[src/rtl/mc_ctrl_pkg.sv]
// Shared types, encodings and opcode tables for the multi-cycle MIPS control unit.
package mc_ctrl_pkg;

  localparam int unsigned StateW = 4;
  localparam int unsigned AluW   = 5;

  typedef enum logic [StateW-1:0] {
    StFetch   = 4'd0,
    StDecode  = 4'd1,
    StExecR   = 4'd2,
    StExecI   = 4'd3,
    StMemAddr = 4'd4,
    StMemRd   = 4'd5,
    StMemWr   = 4'd6,
    StWbAlu   = 4'd7,
    StWbMem   = 4'd8,
    StBranch  = 4'd9,
    StJump    = 4'd10
  } state_e;

  // Instruction class latched at DECODE; drives every later-state decision.
  typedef enum logic [3:0] {
    ClsIllegal, ClsRArith, ClsRShift, ClsIArith, ClsLw, ClsSw,
    ClsBeq, ClsBne, ClsJ, ClsJal, ClsJr
  } cls_e;

  // PC source
  localparam logic [1:0] PcNew = 2'd0, PcBranch = 2'd1, PcJump = 2'd2, PcJr = 2'd3;
  // Destination register
  localparam logic [1:0] DstRt = 2'd0, DstRd = 2'd1, DstRa = 2'd2;
  // Writeback source
  localparam logic [1:0] D2rAlu = 2'd0, D2rMem = 2'd1, D2rPc = 2'd2;
  // ALU operand selects
  localparam logic [1:0] SrcAPc = 2'd0, SrcARs = 2'd1, SrcAShamt = 2'd2;
  localparam logic [1:0] SrcBRt = 2'd0, SrcBFour = 2'd1, SrcBImm = 2'd2, SrcBImmSh2 = 2'd3;
  // Immediate extension
  localparam logic ExtZero = 1'b0, ExtSign = 1'b1;

  // ALU operations
  localparam logic [AluW-1:0] AluNop = 5'd0,  AluAdd = 5'd1,  AluSub = 5'd2,  AluAddu = 5'd3;
  localparam logic [AluW-1:0] AluSubu = 5'd4, AluAnd = 5'd5,  AluOr = 5'd6,   AluSlt = 5'd7;
  localparam logic [AluW-1:0] AluSll = 5'd8,  AluSrl = 5'd9,  AluSra = 5'd10, AluLui = 5'd11;

  // Opcodes
  localparam logic [5:0] OpRtype = 6'h00, OpJ = 6'h02, OpJal = 6'h03, OpBeq = 6'h04;
  localparam logic [5:0] OpBne = 6'h05, OpAddi = 6'h08, OpSlti = 6'h0a, OpAndi = 6'h0c;
  localparam logic [5:0] OpOri = 6'h0d, OpLui = 6'h0f, OpLw = 6'h23, OpSw = 6'h2b;

  // R-type function codes
  localparam logic [5:0] FnSll = 6'h00, FnSrl = 6'h02, FnSra = 6'h03, FnJr = 6'h08;
  localparam logic [5:0] FnAdd = 6'h20, FnAddu = 6'h21, FnSub = 6'h22, FnSubu = 6'h23;
  localparam logic [5:0] FnAnd = 6'h24, FnOr = 6'h25, FnSlt = 6'h2a;

  typedef struct packed {
    cls_e            cls;
    logic [AluW-1:0] aluop;
    logic            extop;
  } dec_t;

  function automatic dec_t mk_dec(input cls_e cls, input logic [AluW-1:0] aluop,
                                  input logic extop);
    dec_t d;
    d.cls   = cls;
    d.aluop = aluop;
    d.extop = extop;
    return d;
  endfunction

endpackage

[src/rtl/mc_ctrl_if.sv]
// Control bundle between the multi-cycle controller and the shared datapath.
interface mc_ctrl_if #(
  parameter int unsigned ALUOP_W = 5
);
  import mc_ctrl_pkg::*;

  logic [5:0]         opcode;
  logic [5:0]         func;
  logic               zero;
  logic               mem_ready;
  logic               IorD;
  logic               MemRead;
  logic               MemWrite;
  logic               IRWrite;
  logic               PCWrite;
  logic [1:0]         PC_sel;
  logic [1:0]         RegDst;
  logic               RegWrite;
  logic [1:0]         DatatoReg;
  logic [1:0]         ALUSrcA;
  logic [1:0]         ALUSrcB;
  logic               ExtOp;
  logic [ALUOP_W-1:0] ALUCtrl;
  logic [StateW-1:0]  state;
  logic               illegal;
  logic               bus_err;

  modport master (
    input  opcode, func, zero, mem_ready,
    output IorD, MemRead, MemWrite, IRWrite, PCWrite, PC_sel, RegDst, RegWrite,
           DatatoReg, ALUSrcA, ALUSrcB, ExtOp, ALUCtrl, state, illegal, bus_err
  );

  modport slave (
    output opcode, func, zero, mem_ready,
    input  IorD, MemRead, MemWrite, IRWrite, PCWrite, PC_sel, RegDst, RegWrite,
           DatatoReg, ALUSrcA, ALUSrcB, ExtOp, ALUCtrl, state, illegal, bus_err
  );

endinterface

[src/rtl/mc_ctrl_decode.sv]
// Combinational opcode/func decode into instruction class, ALU op and extension mode.
module mc_ctrl_decode import mc_ctrl_pkg::*; (
  input  logic [5:0] opcode,
  input  logic [5:0] func,
  output dec_t       dec,
  output logic       illegal
);

  // Table lookup; anything unlisted falls through as illegal.
  always_comb begin
    dec = mk_dec(ClsIllegal, AluNop, ExtZero);
    unique case (opcode)
      OpRtype: begin
        unique case (func)
          FnAdd:   dec = mk_dec(ClsRArith, AluAdd,  ExtZero);
          FnAddu:  dec = mk_dec(ClsRArith, AluAddu, ExtZero);
          FnSub:   dec = mk_dec(ClsRArith, AluSub,  ExtZero);
          FnSubu:  dec = mk_dec(ClsRArith, AluSubu, ExtZero);
          FnAnd:   dec = mk_dec(ClsRArith, AluAnd,  ExtZero);
          FnOr:    dec = mk_dec(ClsRArith, AluOr,   ExtZero);
          FnSlt:   dec = mk_dec(ClsRArith, AluSlt,  ExtZero);
          FnSll:   dec = mk_dec(ClsRShift, AluSll,  ExtZero);
          FnSrl:   dec = mk_dec(ClsRShift, AluSrl,  ExtZero);
          FnSra:   dec = mk_dec(ClsRShift, AluSra,  ExtZero);
          FnJr:    dec = mk_dec(ClsJr,     AluNop,  ExtZero);
          default: dec = mk_dec(ClsIllegal, AluNop, ExtZero);
        endcase
      end
      OpJ:     dec = mk_dec(ClsJ,      AluNop, ExtZero);
      OpJal:   dec = mk_dec(ClsJal,    AluNop, ExtZero);
      OpBeq:   dec = mk_dec(ClsBeq,    AluSub, ExtSign);
      OpBne:   dec = mk_dec(ClsBne,    AluSub, ExtSign);
      OpAddi:  dec = mk_dec(ClsIArith, AluAdd, ExtSign);
      OpSlti:  dec = mk_dec(ClsIArith, AluSlt, ExtSign);
      OpAndi:  dec = mk_dec(ClsIArith, AluAnd, ExtZero);
      OpOri:   dec = mk_dec(ClsIArith, AluOr,  ExtZero);
      OpLui:   dec = mk_dec(ClsIArith, AluLui, ExtZero);
      OpLw:    dec = mk_dec(ClsLw,     AluAdd, ExtSign);
      OpSw:    dec = mk_dec(ClsSw,     AluAdd, ExtSign);
      default: dec = mk_dec(ClsIllegal, AluNop, ExtZero);
    endcase
  end

  assign illegal = (dec.cls == ClsIllegal);

endmodule

[src/rtl/mc_ctrl.sv]
// Multi-cycle controller: FSM, latched instruction class and memory timeout counter.
module mc_ctrl import mc_ctrl_pkg::*; #(
  parameter int unsigned ALUOP_W     = 5,
  parameter int unsigned MEM_TIMEOUT = 0
) (
  input  logic       clk,
  input  logic       rstn,
  mc_ctrl_if.master  bus
);

  localparam int unsigned CntW = (MEM_TIMEOUT > 0) ? $clog2(MEM_TIMEOUT + 1) : 1;

  state_e          state_q;
  dec_t            dec;
  dec_t            dec_q;
  logic            dec_illegal;
  logic [CntW-1:0] cnt_q;
  logic            run_q;
  logic            mem_state;
  logic            timed_out;

  mc_ctrl_decode u_decode (
    .opcode  (bus.opcode),
    .func    (bus.func),
    .dec     (dec),
    .illegal (dec_illegal)
  );

  // run_q keeps every strobe quiet until the first edge after reset release.
  assign mem_state = run_q && (state_q inside {StFetch, StMemRd, StMemWr});
  // The limit is the count after MEM_TIMEOUT wait cycles; a same-cycle mem_ready still wins.
  assign timed_out = (MEM_TIMEOUT != 0) && mem_state && !bus.mem_ready &&
                     (cnt_q == CntW'(MEM_TIMEOUT));

  // State sequencing, class latch and wait counter.
  always_ff @(posedge clk or negedge rstn) begin
    if (!rstn) begin
      state_q <= StFetch;
      dec_q   <= mk_dec(ClsIllegal, AluNop, ExtZero);
      cnt_q   <= '0;
      run_q   <= 1'b0;
    end else if (!run_q) begin
      run_q <= 1'b1;
    end else begin
      // Counter only runs while a request is left waiting; any state change clears it.
      if ((MEM_TIMEOUT != 0) && mem_state && !bus.mem_ready && !timed_out) begin
        cnt_q <= cnt_q + CntW'(1);
      end else begin
        cnt_q <= '0;
      end
      unique case (state_q)
        StFetch: begin
          if (bus.mem_ready) state_q <= StDecode;
        end
        StDecode: begin
          dec_q <= dec;
          unique case (dec.cls)
            ClsRArith, ClsRShift:  state_q <= StExecR;
            ClsIArith:             state_q <= StExecI;
            ClsLw, ClsSw:          state_q <= StMemAddr;
            ClsBeq, ClsBne:        state_q <= StBranch;
            ClsJ, ClsJal, ClsJr:   state_q <= StJump;
            default:               state_q <= StFetch;
          endcase
        end
        StExecR, StExecI: state_q <= StWbAlu;
        StMemAddr: state_q <= (dec_q.cls == ClsSw) ? StMemWr : StMemRd;
        StMemRd: begin
          if (bus.mem_ready)  state_q <= StWbMem;
          else if (timed_out) state_q <= StFetch;
        end
        StMemWr: begin
          if (bus.mem_ready || timed_out) state_q <= StFetch;
        end
        default: state_q <= StFetch;
      endcase
    end
  end

  // Output decode from state and latched class; FETCH/BRANCH PCWrite are Mealy.
  always_comb begin
    bus.IorD      = 1'b0;
    bus.MemRead   = 1'b0;
    bus.MemWrite  = 1'b0;
    bus.IRWrite   = 1'b0;
    bus.PCWrite   = 1'b0;
    bus.PC_sel    = PcNew;
    bus.RegDst    = DstRt;
    bus.RegWrite  = 1'b0;
    bus.DatatoReg = D2rAlu;
    bus.ALUSrcA   = SrcAPc;
    bus.ALUSrcB   = SrcBRt;
    bus.ExtOp     = ExtZero;
    bus.ALUCtrl   = '0;
    bus.illegal   = 1'b0;
    bus.bus_err   = timed_out;
    bus.state     = state_q;
    if (run_q) begin
      unique case (state_q)
        StFetch: begin
          bus.MemRead = 1'b1;
          bus.ALUSrcB = SrcBFour;
          bus.ALUCtrl = ALUOP_W'(AluAdd);
          bus.IRWrite = bus.mem_ready;
          bus.PCWrite = bus.mem_ready;
        end
        StDecode: begin
          // Speculative branch target PC + (sext(imm) << 2).
          bus.ALUSrcB = SrcBImmSh2;
          bus.ExtOp   = ExtSign;
          bus.ALUCtrl = ALUOP_W'(AluAdd);
          bus.illegal = dec_illegal;
        end
        StExecR: begin
          bus.ALUSrcA = (dec_q.cls == ClsRShift) ? SrcAShamt : SrcARs;
          bus.ALUSrcB = SrcBRt;
          bus.ALUCtrl = ALUOP_W'(dec_q.aluop);
        end
        StExecI: begin
          bus.ALUSrcA = SrcARs;
          bus.ALUSrcB = SrcBImm;
          bus.ExtOp   = dec_q.extop;
          bus.ALUCtrl = ALUOP_W'(dec_q.aluop);
        end
        StMemAddr: begin
          bus.ALUSrcA = SrcARs;
          bus.ALUSrcB = SrcBImm;
          bus.ExtOp   = ExtSign;
          bus.ALUCtrl = ALUOP_W'(AluAdd);
        end
        StMemRd: begin
          bus.IorD    = 1'b1;
          bus.MemRead = 1'b1;
        end
        StMemWr: begin
          bus.IorD     = 1'b1;
          bus.MemWrite = 1'b1;
        end
        StWbAlu: begin
          bus.RegWrite  = 1'b1;
          bus.DatatoReg = D2rAlu;
          bus.RegDst    = (dec_q.cls == ClsIArith) ? DstRt : DstRd;
        end
        StWbMem: begin
          bus.RegWrite  = 1'b1;
          bus.DatatoReg = D2rMem;
          bus.RegDst    = DstRt;
        end
        StBranch: begin
          bus.ALUSrcA = SrcARs;
          bus.ALUSrcB = SrcBRt;
          bus.ALUCtrl = ALUOP_W'(AluSub);
          bus.PC_sel  = PcBranch;
          bus.PCWrite = (dec_q.cls == ClsBne) ? ~bus.zero : bus.zero;
        end
        StJump: begin
          bus.PCWrite = 1'b1;
          bus.PC_sel  = (dec_q.cls == ClsJr) ? PcJr : PcJump;
          // Link value is the PC already advanced in FETCH.
          if (dec_q.cls == ClsJal) begin
            bus.RegWrite  = 1'b1;
            bus.RegDst    = DstRa;
            bus.DatatoReg = D2rPc;
          end
        end
        default: ;
      endcase
    end
  end

endmodule

[src/flat_wrapper.sv]
// flat-port wrapper written by rule: the top's interface ports become plain ports
module mc_ctrl_flat import mc_ctrl_pkg::*;
#(
  parameter int unsigned ALUOP_W     = 5,
  parameter int unsigned MEM_TIMEOUT = 0
)
  (clk, rstn, bus_opcode, bus_func, bus_zero, bus_mem_ready, bus_IorD, bus_MemRead, bus_MemWrite, bus_IRWrite, bus_PCWrite, bus_PC_sel, bus_RegDst, bus_RegWrite, bus_DatatoReg, bus_ALUSrcA, bus_ALUSrcB, bus_ExtOp, bus_ALUCtrl, bus_state, bus_illegal, bus_bus_err);
  mc_ctrl_if #(.ALUOP_W(ALUOP_W)) bus_i ();
  input  logic clk;
  input  logic rstn;
  input wire logic [$bits(bus_i.opcode)-1:0] bus_opcode;
  input wire logic [$bits(bus_i.func)-1:0] bus_func;
  input wire logic [$bits(bus_i.zero)-1:0] bus_zero;
  input wire logic [$bits(bus_i.mem_ready)-1:0] bus_mem_ready;
  output wire logic [$bits(bus_i.IorD)-1:0] bus_IorD;
  output wire logic [$bits(bus_i.MemRead)-1:0] bus_MemRead;
  output wire logic [$bits(bus_i.MemWrite)-1:0] bus_MemWrite;
  output wire logic [$bits(bus_i.IRWrite)-1:0] bus_IRWrite;
  output wire logic [$bits(bus_i.PCWrite)-1:0] bus_PCWrite;
  output wire logic [$bits(bus_i.PC_sel)-1:0] bus_PC_sel;
  output wire logic [$bits(bus_i.RegDst)-1:0] bus_RegDst;
  output wire logic [$bits(bus_i.RegWrite)-1:0] bus_RegWrite;
  output wire logic [$bits(bus_i.DatatoReg)-1:0] bus_DatatoReg;
  output wire logic [$bits(bus_i.ALUSrcA)-1:0] bus_ALUSrcA;
  output wire logic [$bits(bus_i.ALUSrcB)-1:0] bus_ALUSrcB;
  output wire logic [$bits(bus_i.ExtOp)-1:0] bus_ExtOp;
  output wire logic [$bits(bus_i.ALUCtrl)-1:0] bus_ALUCtrl;
  output wire logic [$bits(bus_i.state)-1:0] bus_state;
  output wire logic [$bits(bus_i.illegal)-1:0] bus_illegal;
  output wire logic [$bits(bus_i.bus_err)-1:0] bus_bus_err;
  assign bus_i.opcode = bus_opcode;
  assign bus_i.func = bus_func;
  assign bus_i.zero = bus_zero;
  assign bus_i.mem_ready = bus_mem_ready;
  assign bus_IorD = bus_i.IorD;
  assign bus_MemRead = bus_i.MemRead;
  assign bus_MemWrite = bus_i.MemWrite;
  assign bus_IRWrite = bus_i.IRWrite;
  assign bus_PCWrite = bus_i.PCWrite;
  assign bus_PC_sel = bus_i.PC_sel;
  assign bus_RegDst = bus_i.RegDst;
  assign bus_RegWrite = bus_i.RegWrite;
  assign bus_DatatoReg = bus_i.DatatoReg;
  assign bus_ALUSrcA = bus_i.ALUSrcA;
  assign bus_ALUSrcB = bus_i.ALUSrcB;
  assign bus_ExtOp = bus_i.ExtOp;
  assign bus_ALUCtrl = bus_i.ALUCtrl;
  assign bus_state = bus_i.state;
  assign bus_illegal = bus_i.illegal;
  assign bus_bus_err = bus_i.bus_err;
  mc_ctrl #(.ALUOP_W(ALUOP_W), .MEM_TIMEOUT(MEM_TIMEOUT)) u_core (.clk(clk), .rstn(rstn), .bus(bus_i));
endmodule
[config.mk]
export PLATFORM = ihp-sg13g2
export DESIGN_NAME = mc_ctrl_flat
export DESIGN_NICKNAME = d
export VERILOG_FILES = /design/src/rtl/mc_ctrl_pkg.sv /design/src/rtl/mc_ctrl_if.sv /design/src/rtl/mc_ctrl_decode.sv /design/src/rtl/mc_ctrl.sv /design/src/flat_wrapper.sv
export SDC_FILE = /design/constraint.sdc
export NUM_CORES = 1
export LEC_CHECK = 0
export ABC_AREA = 1
export BUFFER_PORTS_ARGS = -buffer_cell sg13g2_buf_2
export CORE_MARGIN = 20
export CORE_UTILIZATION = 55
export DETAILED_ROUTE_END_ITERATION = 7
export GPL_TIMING_DRIVEN = 0
export HOLD_SLACK_MARGIN = 0.1
export PLACE_DENSITY_LB_ADDON = 0.25
export SLEW_MARGIN = 20
export SYNTH_ARGS = -nofsm -noshare
export SYNTH_HDL_FRONTEND = slang
export SYNTH_HIERARCHICAL = 1
export SYNTH_SLANG_ARGS = --single-unit
[constraint.sdc]
create_clock -name clk -period 1.2 [get_ports clk]
set_input_delay 0.06 -clock clk [delete_from_list [all_inputs] [get_ports clk]]
set_output_delay 0.06 -clock clk [all_outputs]
set_load 0.05 [all_outputs]
# Yosys cells after proc, flatten, opt, wreduce, memory -nomap -nowiden

Memory sizes are Yosys's and may differ from the RTL's.
Index checks and enable logic that the tools add are counted.

Bitwise gates (word level): 1
Div/mod/pow operators: 0
Order comparisons: 0
Equality and inequality tests: 40
Shifts and indexed selects: 0
Add/sub/neg operators: 0
Reductions and logical operators: 14
Multiplexer cells: 41
Multipliers: 0

Operators with widths:

| cell               | number |
|---|---|
| $pmux 10 s12       | 1 |
| $pmux 10 s11       | 1 |
| $eq 6x6->1 const B | 9 |
| $eq 6x4->1 const B | 6 |
| $eq 4x3->1 const B | 6 |
| $eq 6x2->1 const B | 4 |
| $pmux 4 s6         | 1 |
| $eq 4x4->1 const B | 5 |
| $mux 1             | 17 |
| $eq 4x2->1 const B | 4 |
| $mux 2             | 8 |
| $pmux 2 s2         | 4 |
| $pmux 5 s3         | 1 |
| $eq 6x3->1 const B | 2 |
| $logic_not 6->1    | 2 |
| $mux 4             | 3 |
| $reduce_or 2->1    | 6 |
| $logic_not 4->1    | 2 |
| $ne 2x2->1 const B | 3 |
| $pmux 2 s3         | 1 |
| $reduce_or 3->1    | 2 |
| $mux 5             | 1 |
| $eq 4x1->1 const B | 1 |
| $pmux 1 s2         | 2 |
| other kinds (4)    | 4 |

ROM bits: 64
Bits in writable memories: 0
Latch bits: 0
Register bits after elaboration: 15
Input port bits: 16
Memories kept: 1

Memories:

| name             | depth | width | rd ports | clocked after memory_dff | write ports | line          | source |
|---|---|---|---|---|---|---|---|
| (name not given) | 16    | 4     | 1        | 0                        | 0           | mc_ctrl.sv:57 | `unique case (dec.cls)` |

# Longest topological paths before layout

Depth after elaboration: 6
Gate-level depth with buffers: 15
Mapped depth without buffers: 15

# By module

The synthesis kept the hierarchy.

By module, submodules not included:

| module         | sequential area each (um^2) | cells an instance | area an instance (um^2) | instances |
|---|---|---|---|---|
| mc_ctrl        | 734.8                       | 153               | 1919.6                  | 1 |
| mc_ctrl_decode | 0.0                         | 94                | 753.0                   | 1 |

# Least setup slack after synthesis

Ideal clock, no wire load.

Path type: register to output
Start: register u_core.state_q[3], in the netlist u_core/bus.state[3]
End: output port bus_RegDst[1]
Buffers on the path: 1
Required time: 1.140 ns
Cell stages (with the launch flop): 6
Slack: -0.320 ns
Arrival time: 1.460 ns
Cell sequence: dfrbpq_1 -> nand3_1 -> nor2_2 -> nand4_1 -> inv_1 -> buf_1

Cells in the longest elaborated chain, start to end: 3

Ends and longest elaborated chain:

| element                                         | line               | source |
|---|---|---|
| from (decl)                                     | mc_ctrl.sv:13      | `state_e state_q;` |
| from (signal assigned)                          | mc_ctrl.sv:38      | `state_q <= StFetch;` |
| from (signal assigned)                          | mc_ctrl.sv:53      | `if (bus.mem_ready) state_q <= StDecode;` |
| from (signal assigned)                          | mc_ctrl.sv:58      | `ClsRArith, ClsRShift: state_q <= StExecR;` |
| $eq 4x4->1 / $eq 4x3->1 (equally long branches) | mc_ctrl.sv:99      | `unique case (state_q)` |
| $pmux 2 s2 (*)                                  | mc_ctrl.sv:99      |  |
| $mux 2 (*)                                      | mc_ctrl.sv:98      | `if (run_q) begin` |
| to (decl)                                       | flat_wrapper.sv:21 | `output wire logic [$bits(bus_i.RegDst)-1:0] bus_RegDst;` |

Mark *: on every way between the ends. The rest lies on a longest branch, timed or not.

# Worst setup path after layout

Start: register u_core.state_q[2], in the netlist u_core/bus.state[2]
End: output port bus_ExtOp

Cells in the longest elaborated chain, start to end: 4

Ends and longest elaborated chain:

| element                                         | line               | source |
|---|---|---|
| $eq 4x3->1 / $eq 4x1->1 (equally long branches) | mc_ctrl.sv:99      |  |
| $reduce_or 2->1 (no line)                       | --                 |  |
| $pmux 1 s2 (*)                                  | mc_ctrl.sv:99      |  |
| $mux 1 (*)                                      | mc_ctrl.sv:98      |  |
| to (decl)                                       | flat_wrapper.sv:26 | `output wire logic [$bits(bus_i.ExtOp)-1:0] bus_ExtOp;` |

Marked as above.

==> impl_metrics.yaml <==
sta:
  post-route-period-util: 0.996
  max_slew_margin: 0.902
  worstMarginPinSlew_ns: 0.246
  hold_ws_ns: 0.185
  setup_tns_ns: 0
  setup_viol: 0
  skew_ns: 0.00624
  slew_violations: 0
  hold_viol_final: 0
  max_freq_ghz: 0.837
  rsz0062_at_grt: "true"
  drv_fanout: 0
  fin_crit_ns: 1.19
setup_path:
  crit_fanout: 5
  critPathSlowestCell: "dfrbpq_2"
  crit_chain: "inv_4 -> nand2_2 -> nor2_2 -> inv_2 -> o21ai_1 -> and2_2 -> buf_8"
  cp.required_ns: 1.14
  endpoint_kind: "output pin"
  worst_path_largest_cell_delay_ns: 0.22
  critPathKind: "register to output pin"
  start_kind: "register"
  r2r_slack_ns: 0.14
  worstPathArrival_ns: 1.13
grt:
  grt_overflow: 0
  grt_max_degree: 9
  grt_usage: 0.0717
  antenna_found_initial: 0
  grt_pass1_wl_um: 9740
  grt_pass1_vias: 1675
placement:
  port_buffers: 42
  routabilityCongestion: 0.501
  placedCellCount: 293
  dp_hpwl_um: 4900
logic_synthesis:
  synthCells: 247
  ys_warn_count: 5
  syn_nets: 263
  synthFlopType: "dfrbpq_1"
  ys_ff_latch: 15
  syn_avg_cell_area_um2: 10.8
  synth_cell_types: 26
  syn-cell-area_mm2: 0.00267
  yosysSeqAreaShare: 0.275
clocking:
  cts_tree: "built"
  root_buffer: "buf_2"
  clkLatencyLatePin_ns: 0.19
  cts_buffers: 5
  clk_transition_reported_paths_ns: 0.04
  numClockSinks: 15
  htree_levels: 2
  clock_path_buffers: 2
pwr:
  ir_worst_vdd_mv: 7.42
  p_int_mw: 1.56
  power_switching_mw: 1.13
  power_leakage_nw: 84.8
  cellPowerDensity_mw_per_mm2: 785
  sequentialPowerShare: 0.394
  switching_share: 0.419
  pwr-share-comb: 0.524
  p_clk_frac: 0.083
  p_total_mw: 2.69
status:
  status: "complete, no violations"
layout:
  n_antenna_cell: 0
  nNetsFinal: 332
  area_growth_pct: 28.2
  drive_gt1_frac: 0.309
  final_util: 0.771
  fin_cells: 317
detailed_routing:
  viasPerCell: 5.58
  ant_nets: 0
  dr.pass1.iters: 4
  drc_errors: 0
  dr_wl_metal3_um: 2710
  wl_metal4_um: 243
  dr.first_iter.drc_count: 86
  num_vias: 1768
  drt-metal2-wl_um: 3500
  wl_per_cell_um: 20.3
  postRouteWirelength_um: 6450
die:
  io_pins: 44
  start_util: 0.602
  coreArea_mm2: 0.00444
  die-height_um: 110
  rows: 17
  fp.dieW_um: 110
  fp.dieArea_mm2: 0.0120
  nWellTaps: 0
job:
  maxCapViolCount: 0
worst_hold_path:
  hp-class: "input pin to register"
logic make-up (layout without fill, tap and decap cells):
group | Yosys count | count (layout) | synth area share
other | 3 | 3 | 0.00815
and+or+nand+nor | 161 | 161 | 0.491
AOI/OAI and AO/OA | 27 | 27 | 0.0930
buffers and inverters | 36 | 106 | 0.0964
DFF | 15 | 15 | 0.275
muxes | 5 | 5 | 0.0367
layer usage:
layer,track usage,share of wire,up-vias
Metal1,-,-,924
Metal4,0.000395,0.038,0
Metal3,0.109,0.42,66
Metal2,0.188,0.54,778
Metal5,0,0,-
synth_stat cells, types with 2 or more instances:
library cell,n,area share
nor2b_1,11,0.037
o21ai_1,11,0.037
a21oi_1,14,0.048
tielo,2,0.0054
buf_1,3,0.0081
mux2_2,4,0.030
nor3_1,5,0.017
nand3b_1,2,0.0095
inv_1,25,0.051
dfrbpq_1,15,0.27
nor2_2,7,0.029
inv_4,4,0.016
inv_2,2,0.0054
nand2_2,8,0.033
nor2_1,52,0.14
nand2_1,53,0.14
a22oi_1,2,0.0081
nand4_1,4,0.016
nand3_1,16,0.054
registers in the layout (all words and copies together) (netlist names):
register	count
u_core/bus.state	4
u_core/run_q	1
u_core/dec_q	10
power groups by stage:
stage / Clock (mW) / Combinational [mW] / Sequential [mW]
after floorplan: 0 / 0.810 / 1.12
after global placement: 0 / 1.16 / 1.08
after detailed placement: 0 / 1.19 / 1.07
after CTS: 0.230 / 1.25 / 1.06
after global routing: 0.248 / 1.52 / 1.07
final: 0.222 / 1.41 / 1.06
layout by cell type, fill, tap and decap left out:
master    count
nand2_1      48
nor2_1       48
buf_2        41
inv_1        22
buf_1        21
nand3_1      16
a21oi_1      14
nand2_2      13
nor2_2       11
o21ai_1      11
nor2b_1      10
dfrbpq_1     10
buf_8         6
inv_2         6
buf_4         5
nor3_1        5
dfrbpq_2      5
inv_4         4
nand4_1       4
mux2_2        4
nand3b_1      2
a22oi_1       2
tielo         2
inv_8         1
nor2b_2       1
and2_2        1
mux2_1        1
tiehi         1
or2_1         1
nand2b_1      1
per-stage QoR:
step,setup WS [ns],area (µm²)
2_1_floorplan,-0.108,2690
3_3_place_gp,-0.0115,3070
3_5_place_dp,-0.0641,3100
4_1_cts,-0.0131,3240
5_1_grt,-0.0683,3430
6_report,0.00523,3430
worst paths after layout:
check,cells after the start,end,start
setup / recovery,7,bus_ExtOp,u_core/bus.state[2]
hold / removal,4,u_core/bus.state[3],bus_mem_ready
hold reg to reg,2,u_core/dec_q[2],u_core/dec_q[2]
min in group asynchronous,2,u_core/dec_q[9],rstn
max in group asynchronous,3,u_core/bus.state[2],rstn
setup reg to reg,6,u_core/dec_q[3],u_core/bus.state[2]
final cells by class:
| cell class | count | area [µm²] |
|---|---|---|
| buffer | 3 | 23.6 |
| clock buffer | 7 | 59.9 |
| clock inverter | 1 | 5.44 |
| fill | 223 | 1020 |
| inverter | 32 | 220 |
| multi-input combinational | 193 | 1700 |
| sequential | 15 | 744 |
| tie | 3 | 21.8 |
| timing repair buffer | 63 | 655 |
worst max-delay path, delay by kind of cell (launching register included):
kind	cells	cell delay, ns
and+or+nand+nor	3	0.39
DFF	1	0.22
buffers and inverters	3	0.20
AOI/OAI and AO/OA	1	0.14
repair_timing:
action / CTS / global route
pin swaps: 4 / 9
gates resized for setup: 9 / 21
hold buffers: 0 / 0
setup buffers: 5 / 12
endpoints found under the setup margin: 11 / 16
No activity file was read; power rests on OpenSTA's default activity.
